$ cat src/rtl/led_arbiter_if.sv
// Bundles the requester frames/requests and the arbiter's grant and LED outputs.
// master = requester/top side, slave = arbiter side.
interface led_arbiter_if #(
    parameter int NREQ = 4,
    parameter int W    = 12
);
    logic [NREQ-1:0]   req;
    logic [NREQ*W-1:0] yr_in;
    logic [NREQ*W-1:0] bg_in;
    logic [NREQ-1:0]   grant;
    logic [2:0]        owner;
    logic              busy;
    logic [W-1:0]      led_yr;
    logic [W-1:0]      led_bg;

    modport master (
        output req, yr_in, bg_in,
        input  grant, owner, busy, led_yr, led_bg
    );

    modport slave (
        input  req, yr_in, bg_in,
        output grant, owner, busy, led_yr, led_bg
    );
endinterface

$ cat src/rtl/led_arbiter.sv
// Round-robin time-slice arbiter for the bicolour LED frame; all outputs registered, 1-cycle latency.
// Optional macro LED_ARB_PRIO_EN makes requester 0 a pre-empting priority requester.
module led_arbiter #(
    parameter int NREQ      = 4,
    parameter int W         = 12,
    parameter int SLICE_CYC = 1200000
) (
    input  logic          clk,
    input  logic          rst,
    led_arbiter_if.slave  bus
);
    localparam int CW = $clog2(SLICE_CYC);
    localparam logic [CW-1:0] RELOAD = CW'(SLICE_CYC - 1);

    typedef enum logic {IDLE, HOLD} state_e;

    state_e          state_q, state_d;
    logic [2:0]      owner_q, owner_d;
    logic [2:0]      rr_q, rr_d;
    logic [CW-1:0]   ctr_q, ctr_d;
    logic [NREQ-1:0] grant_q, grant_d;
    logic [W-1:0]    yr_q, yr_d;
    logic [W-1:0]    bg_q, bg_d;

    // Returns {found, index}: first set request scanning span slots upward from start.
    function automatic logic [3:0] rr_pick(input logic [NREQ-1:0] r,
                                           input logic [2:0] start,
                                           input int span);
        logic [3:0] res;
        int         idx;
        res = '0;
        for (int i = 0; i < NREQ; i++) begin
            idx = (int'(start) + i) % NREQ;
            if (!res[3] && i < span && r[idx])
                res = {1'b1, 3'(idx)};
        end
        return res;
    endfunction

    logic [3:0] pick;
    logic [2:0] after_owner;
    logic       switch_en;
    logic [2:0] tgt;
    logic       expire;

    always_comb begin
        state_d     = state_q;
        owner_d     = owner_q;
        rr_d        = rr_q;
        ctr_d       = ctr_q;
        switch_en   = 1'b0;
        tgt         = '0;
        expire      = 1'b0;
        after_owner = 3'((int'(owner_q) + 1) % NREQ);
        pick        = '0;

        case (state_q)
            IDLE: begin
                pick = rr_pick(bus.req, rr_q, NREQ);
`ifdef LED_ARB_PRIO_EN
                if (bus.req[0])
                    pick = 4'b1000;
`endif
                switch_en = pick[3];
                tgt       = pick[2:0];
            end
            HOLD: begin
                // Scan the other requesters only; on release the owner's own bit is low anyway.
                pick   = rr_pick(bus.req, after_owner, NREQ - 1);
                expire = (ctr_q == '0);
`ifdef LED_ARB_PRIO_EN
                if (owner_q == '0)
                    expire = 1'b0;
                if (owner_q != '0 && bus.req[0]) begin
                    switch_en = 1'b1;
                    tgt       = '0;
                end else
`endif
                if (!bus.req[owner_q]) begin
                    if (pick[3]) begin
                        switch_en = 1'b1;
                        tgt       = pick[2:0];
                    end else begin
                        state_d = IDLE;
                        owner_d = '0;
                    end
                end else if (expire) begin
                    if (pick[3]) begin
                        switch_en = 1'b1;
                        tgt       = pick[2:0];
                    end else begin
                        ctr_d = RELOAD;
                    end
                end else if (ctr_q != '0) begin
                    ctr_d = ctr_q - 1'b1;
                end
            end
            default: begin
                state_d = IDLE;
                owner_d = '0;
            end
        endcase

        if (switch_en) begin
            state_d = HOLD;
            owner_d = tgt;
            rr_d    = 3'((int'(tgt) + 1) % NREQ);
            ctr_d   = RELOAD;
        end

        grant_d = '0;
        yr_d    = '0;
        bg_d    = '0;
        if (state_d == HOLD) begin
            for (int i = 0; i < NREQ; i++)
                grant_d[i] = (owner_d == 3'(i));
            yr_d = bus.yr_in[int'(owner_d)*W +: W];
            bg_d = bus.bg_in[int'(owner_d)*W +: W];
        end
    end

    always_ff @(posedge clk) begin
        if (rst) begin
            state_q <= IDLE;
            owner_q <= '0;
            rr_q    <= '0;
            ctr_q   <= '0;
            grant_q <= '0;
            yr_q    <= '0;
            bg_q    <= '0;
        end else begin
            state_q <= state_d;
            owner_q <= owner_d;
            rr_q    <= rr_d;
            ctr_q   <= ctr_d;
            grant_q <= grant_d;
            yr_q    <= yr_d;
            bg_q    <= bg_d;
        end
    end

    assign bus.grant  = grant_q;
    assign bus.owner  = owner_q;
    assign bus.busy   = (state_q == HOLD);
    assign bus.led_yr = yr_q;
    assign bus.led_bg = bg_q;
endmodule
$ cat src/flat_wrapper.sv
// flat-port wrapper written by rule: the top's interface ports become plain ports
module led_arbiter_flat 
#(
    parameter int NREQ      = 4,
    parameter int W         = 12,
    parameter int SLICE_CYC = 1200000
)
  (clk, rst, bus_req, bus_yr_in, bus_bg_in, bus_grant, bus_owner, bus_busy, bus_led_yr, bus_led_bg);
  led_arbiter_if #(.NREQ(NREQ), .W(W)) bus_i ();
  input  logic clk;
  input  logic rst;
  input wire logic [$bits(bus_i.req)-1:0] bus_req;
  input wire logic [$bits(bus_i.yr_in)-1:0] bus_yr_in;
  input wire logic [$bits(bus_i.bg_in)-1:0] bus_bg_in;
  output wire logic [$bits(bus_i.grant)-1:0] bus_grant;
  output wire logic [$bits(bus_i.owner)-1:0] bus_owner;
  output wire logic [$bits(bus_i.busy)-1:0] bus_busy;
  output wire logic [$bits(bus_i.led_yr)-1:0] bus_led_yr;
  output wire logic [$bits(bus_i.led_bg)-1:0] bus_led_bg;
  assign bus_i.req = bus_req;
  assign bus_i.yr_in = bus_yr_in;
  assign bus_i.bg_in = bus_bg_in;
  assign bus_grant = bus_i.grant;
  assign bus_owner = bus_i.owner;
  assign bus_busy = bus_i.busy;
  assign bus_led_yr = bus_i.led_yr;
  assign bus_led_bg = bus_i.led_bg;
  led_arbiter #(.NREQ(NREQ), .W(W), .SLICE_CYC(SLICE_CYC)) u_core (.clk(clk), .rst(rst), .bus(bus_i));
endmodule
$ cat config.mk
export PLATFORM = ihp-sg13g2
export DESIGN_NAME = led_arbiter_flat
export DESIGN_NICKNAME = d
export VERILOG_FILES = /design/src/rtl/led_arbiter_if.sv /design/src/rtl/led_arbiter.sv /design/src/flat_wrapper.sv
export SDC_FILE = /design/constraint.sdc
export NUM_CORES = 1
export LEC_CHECK = 0
export ABC_AREA = 1
export BUFFER_PORTS_ARGS = -buffer_cell sg13g2_buf_2
export CAP_MARGIN = 10
export CORE_MARGIN = 20
export CORE_UTILIZATION = 30
export DETAILED_ROUTE_END_ITERATION = 8
export PLACE_DENSITY = 0.57
export SLEW_MARGIN = 20
export SYNTH_ARGS = -nofsm -noshare
export SYNTH_HDL_FRONTEND = slang
export SYNTH_SLANG_ARGS = --single-unit
$ cat constraint.sdc
create_clock -name clk -period 1.7 [get_ports clk]
set_input_delay 0.34 -clock clk [delete_from_list [all_inputs] [get_ports clk]]
set_output_delay 0.34 -clock clk [all_outputs]
set_load 0.05 [all_outputs]
; Word-level counts from Yosys, hierarchy flattened
; Cells that the tools add are included.
[totals]
reg_bits = 55
in_bits = 102
out_inout_bits = 32
wordCells = 120
[op_classes]
n_addsub = 8
n_mul = 1
magnitude_cmp = 8
n_eq_ne = 5
n_shift = 2
n_mux = 55
n_bitwise = 7
n_reduce_logical = 26
[op_table]
columns = operator, n
row1 = 21-bit two-way mux, 6
row2 = 48-bit by 32-bit indexed part select with 12-bit output, 2
row3 = 4-bit two-way mux, 13
row4 = 21-bit zero test, 1
row5 = 3-bit two-way mux, 7
row6 = 21-bit nonzero test, 1
row7 = "21-bit by 1-bit subtractor with 21-bit output, second input constant", 1
row8 = "3-bit by 4-bit less-than comparator with 1-bit output, second input constant", 5
row9 = 1-bit two-way mux, 19
row10 = 1-bit binary-select mux with 2-bit select, 8
row11 = 2-bit OR reduction, 7
row12 = "2-bit by 1-bit adder with 2-bit output, second input constant", 4
row13 = 4-bit AND reduction, 2
row14 = "2-bit adder, second input constant", 3
row15 = "3-bit by 2-bit equality test with 1-bit output, second input constant", 2
row16 = "2-bit by 3-bit less-than comparator with 1-bit output, second input constant", 2
row17 = 3-bit one-hot mux with 2 select lines, 1
row18 = 2-bit nonzero test, 3
row19 = "1-bit bitwise AND, first input constant", 5
row20 = 1-bit logical AND, 5
row21 = 1-bit zero test, 5
row22 = "3-bit by 2-bit multiplier with 5-bit output, second input constant", 1
row23 = "3-bit by 1-bit equality test with 1-bit output, second input constant", 1
row24 = 3-bit zero test, 1
row25 = 6 further kinds, 7

; Logic depth before layout (Yosys ltp)
[logic_depth]
depth_word = 21
ltp_mapped = 18
mapped_depth_nobuf = 16

; Worst setup path before layout
; OpenSTA, ideal clock, no wires.
[synth_timing]
kind = register to register
from = register u_core.owner_q[0], in the netlist u_core.bus.owner[0]
to = register u_core.bg_q[2], in the netlist u_core.bus.led_bg[2]
setup_time_ps = 118
arrival_time_ps = 1716
required_ps = 1582
slack_ps = -134
stages_incl_launch_ff = 18
n_path_buf = 3
synth_period_minus_slack_ps = 1834
path_cell_list = dfrbpq_1 -> buf_2 -> nand2_1 -> o21ai_1 -> o21ai_1 -> nor2_1 -> nand2_2 -> nand2_1 -> nor2_2 -> nor2b_1 -> nor2_1 -> buf_2 -> nor2_2 -> buf_8 -> nand2_2 -> nand2_1 -> nor2_1 -> nor2b_2
[synth_via]
elab_chain_len = 20
word_cells_on_any_way = 46
classes_between = add/sub: 3 / mul: 1 / shift: 1 / mux: 31 / bitwise: 3 / reduce/logical: 7
[synth_rtl]
columns = element, line
row1 = from (decl), led_arbiter.sv:18  ; logic [2:0] owner_q, owner_d;
row2 = from (signal assigned), led_arbiter.sv:133  ; owner_q <= owner_d;
row3 = "parallel branches: the longest is 20 deep, another holds 2-bit by 1-bit adder with 2-bit output", n/a
row4 = to (signal assigned), led_arbiter.sv:138  ; bg_q <= bg_d;
row5 = to (decl), led_arbiter.sv:23  ; logic [W-1:0] bg_q, bg_d;
; Several ways; the timed one is not identified. The select of a mux whose other input is x is not followed.
; A chain may end at the register's enable or synchronous reset.

; Final worst setup path
[layout_timing]
from = register u_core.ctr_q[5]
to = register u_core.bg_q[11], in the netlist u_core.bus.led_bg[11]
[layout_via]
elab_chain_len = 7
word_cells_on_any_way = 13
classes_between = mul: 1 / shift: 1 / mux: 8 / bitwise: 1 / reduce/logical: 2
[layout_rtl]
columns = element, line
row1 = from (decl), led_arbiter.sv:20  ; logic [CW-1:0] ctr_q, ctr_d;
row2 = from (signal assigned), led_arbiter.sv:135  ; ctr_q <= ctr_d;
row3 = 21-bit zero test *, led_arbiter.sv:70  ; expire = (ctr_q == '0);
row4 = 3-bit two-way mux / 1-bit two-way mux (equally long branches), led_arbiter.sv:87  ; end else if (expire) begin
row5 = 3-bit two-way mux / 1-bit two-way mux (equally long branches), led_arbiter.sv:79  ; if (!bus.req[owner_q]) begin
row6 = 3-bit one-hot mux with 2 select lines / 1-bit one-hot mux with 2 select lines (equally long branches), led_arbiter.sv:57  ; case (state_q)
row7 = 3-bit two-way mux / 1-bit two-way mux (equally long branches), led_arbiter.sv:104  ; if (switch_en) begin
row8 = 3-bit by 2-bit multiplier with 5-bit output / 1-bit inverter (equally long branches), n/a
row9 = 48-bit by 32-bit indexed part select with 12-bit output / 2-bit OR reduction (equally long branches), n/a
; Every way passes the cells marked *; elsewhere a longest branch is shown, timed or not.

==> impl_metrics.py <==
metrics = {
    "job": {
        "drv_cap": 0,
    },
    "synth": {
        "avgSynthCellArea_sq_um": 13.05,
        "synth_top_cell_area_share_pct": 39.79,
        "syn_inst": 519,
        "netlist_top_cells_count": "nand2_1 (94), nand3_1 (80), nor2_1 (73)",
        "ys_seq_area_share_pct": 39.79,
        "yosysMostFrequentCell": "nand2_1",
        "ys_top_cells_by_area": "dfrbpq_1 (40%), nand3_1 (11%), nand2_1 (10%), nor2_1 (7.8%), nor2b_2 (3.9%)",
        "synth_seq_cells": 55,
        "syn_area_sq_um": 6771,
        "yosys_warnings": 1,
        "synth_ff_type": "dfrbpq_1",
        "yosysUniqueCellTypes": 27,
        "synth_largest_area_cell": "dfrbpq_1",
    },
    "power_and_ir_drop": {
        "power_density_nw_per_um2": 881.0,
        "p_sw_share_pct": 38.30,
        "peakVddDrop_mv": 20.53,
        "internal-power_uw": 5654,
        "pwr-share-comb_pct": 65.0,
        "power_leakage_uw": 0.7976,
        "p_switching_uw": 3510,
        "seqPwrFrac_pct": 26.7,
        "pwr-share-clk_pct": 8.3,
    },
    "final_layout": {
        "multi_input_area_sq_um": 3859,
        "final_core_util_pct": 47.12,
        "seqCellArea_sq_um": 2703,
        "fillers": 1377,
        "final_area_sq_um": 10400,
        "final_nets": 942,
        "layout-drive-gt1-share_pct": 37.51,
        "num_antenna_cells": 0,
        "area_growth_pct": 53.62,
    },
    "sta": {
        "period_needed_ps": 1814,
        "drv_fanout": 0,
        "worst_slack_ps": -113.5,
        "hold_violations": 0,
        "fmax_mhz": 551.4,
        "finClkSkew_ps": 4.707,
        "rsz0062_at_grt": "true",
        "slew_headroom_pct": 91.57,
        "drv_slew": 0,
        "fin_crit_sh_pct": 106.7,
        "worst_pin_slew_ps": 211.5,
        "finalSetupViolations": 27,
    },
    "min_path": {
        "hp-class": "flip-flop to flip-flop",
    },
    "detailed_routing": {
        "wl_metal2_microns": 9431,
        "route.detailed.drc": 0,
        "ant_nets": 0,
        "wl_per_cell_microns": 21.86,
        "dr_wl_metal3_microns": 8752,
        "wl_microns": 18470,
        "vias": 4218,
        "first_iter_violations": 122,
        "via_per_inst": 4.992,
        "drtPass1Iterations": 4,
        "wl_metal4_microns": 285,
    },
    "clock_network": {
        "path_clk_slew_ps": 30,
        "numCtsBuffers": 9,
        "clock-sinks": 55,
        "ctsRootBufferMaster": "buf_8",
        "htree_levels": 3,
        "postCtsHoldBufs": 0,
        "clockBufferDepth": 2,
        "cts_tree": "done",
        "clock_latency_ps": 180,
    },
    "global_routing": {
        "grt_max_degree": 9,
        "grt_first_pass_wirelength_microns": 28660,
        "grt_pass1_vias": 4490,
        "antenna_found_initial": 0,
        "grt_remaining_overflow": 0,
        "grt_usage_pct": 6.904,
    },
    "setup_path": {
        "crit_path_end_kind": "flip-flop",
        "crit_fanout": 8,
        "startpoint_type": "flip-flop",
        "worstPathRequired_ps": 1760,
        "worstSetupPathType": "flip-flop to flip-flop",
        "cp.arrival_ps": 1880,
    },
    "placed_design": {
        "dpl_cell_area_sq_um": 9520,
        "pre_cts_ws_ps": -247.2,
        "dp_hpwl_microns": 15140,
        "portBuffers": 133,
        "gp_congestion": 0.6373,
    },
    "outcome": {
        "status": "finished with violations",
        "violations": "negative setup slack",
    },
    "die": {
        "start_util_pct": 30.67,
        "die-area_sq_um": 36190,
        "die_height_microns": 190.2,
        "row_count": 39,
        "die_w_microns": 190.2,
        "io_pins": 134,
        "core_sq_um": 22080,
        "n_tap_cell": 0,
    },
}
## cells by family after synthesis
kind of cell           after synthesis  share of synthesized area [%]
XOR/XNOR                             9                          1.929
buffers and inverters               66                          7.369
AO/OA/AOI/OAI                       55                          8.572
flip-flops                          55                          39.79
other                                1                         0.1072
AND/OR/NAND/NOR                    333                          42.23
## registers in the layout (all words and copies together), names as in the netlist
signal and flops:
u_core.rr_q 2, u_core.bus.busy 1, u_core.bus.led_bg 12, u_core.bus.owner 3
u_core.ctr_q 21, u_core.bus.grant 4, u_core.bus.led_yr 12
## power groups by stage
stage,clock [uW],combinational [uW],sequential (uW)
global route,832,6470,2470
finish,759,5960,2440
global placement,0,5190,2450
CTS,784,5560,2450
detailed placement,0,5280,2460
floorplan,0,2780,2800
## layout by cell type, fill, tap and decap left out, types with 2 or more instances in the layout
master and instances:
inv_1 33, dfrbpq_2 5, nand4_1 2, dfrbpq_1 50, nor3_2 5, nand2_1 56, nand3_1 80, xnor2_1 8
buf_16 5, a21oi_1 11, buf_1 116, nor2b_1 13, nor2b_2 21, tiehi 55, a221oi_1 13, and2_1 2
a22oi_1 4, inv_2 2, nor3_1 7, nand2b_1 5, buf_8 35, nand2_2 62, buf_4 3, nand3b_1 3
nor2_2 34, o21ai_1 25, buf_2 143, nor2_1 43
## area by class of cell
cell class	instances	share of cell area (%)
Clock inverter	1	0.05233
Inverter	35	1.919
Tie cell	55	3.837
Multi-Input combinational cell	397	37.10
Sequential cell	55	25.99
Clock buffer	15	2.459
Timing Repair Buffer	287	28.64
## repair_timing
action	in CTS	in global routing
setup buffers	39	6
endpoints found under the setup margin	26	38
pin swaps	7	23
resized for setup	20	45
## critical path, stage by stage (launching register included)
cell and delay, ps:
dfrbpq_1 190, nor2_2 70, nand2_2 70, nor2_2 80, nand3_1 100, buf_2 100
nor2b_2 60, nand3_1 90, buf_4 110, nand2_2 50, nand3_1 120, nand2_2 70
buf_1 70, inv_1 30, nor2_2 60, buf_8 100, buf_1 80, nand3_1 90
nand2_1 70, nor2_2 50, nor2b_2 40
## path summary, 6_finish.rpt
check	startpoint	to	slack, ps	cells after the start
worst max register to register	u_core.ctr_q[5]	u_core.bus.led_bg[11]	-110	20
worst max-delay path	u_core.ctr_q[5]	u_core.bus.led_bg[11]	-110	20
worst min register to register	u_core.ctr_q[15]	u_core.ctr_q[15]	310	2
worst min-delay path	u_core.ctr_q[15]	u_core.ctr_q[15]	310	2
## metrics by stage
| step | instances | total power (uW) | TNS [ps] | hold slack (ps) |
|---|---|---|---|---|
| after CTS | 849 | 8793 | 0 | 314.1 |
| final | 845 | 9165 | -2062 | 306.1 |
| after global placement | 794 | 7638 | -5152 | 300.3 |
| after detailed placement | 794 | 7739 | -5598 | 303.8 |
| after floorplan | 573 | 5573 | -267.3 | 279.5 |
| after global routing | 845 | 9774 | -5696 | 322.3 |
## per-layer routing
| metal | global-route usage (%) | vias to the layer above | share of wire [%] |
|---|---|---|---|
| Metal5 | 0 | - | 0 |
| Metal4 | 0.1237 | 0 | 1.5 |
| Metal3 | 11.84 | 60 | 47 |
| Metal2 | 16.12 | 1818 | 51 |
| Metal1 | - | 2340 | - |
Note: power is estimated with default switching activity, not from simulation.
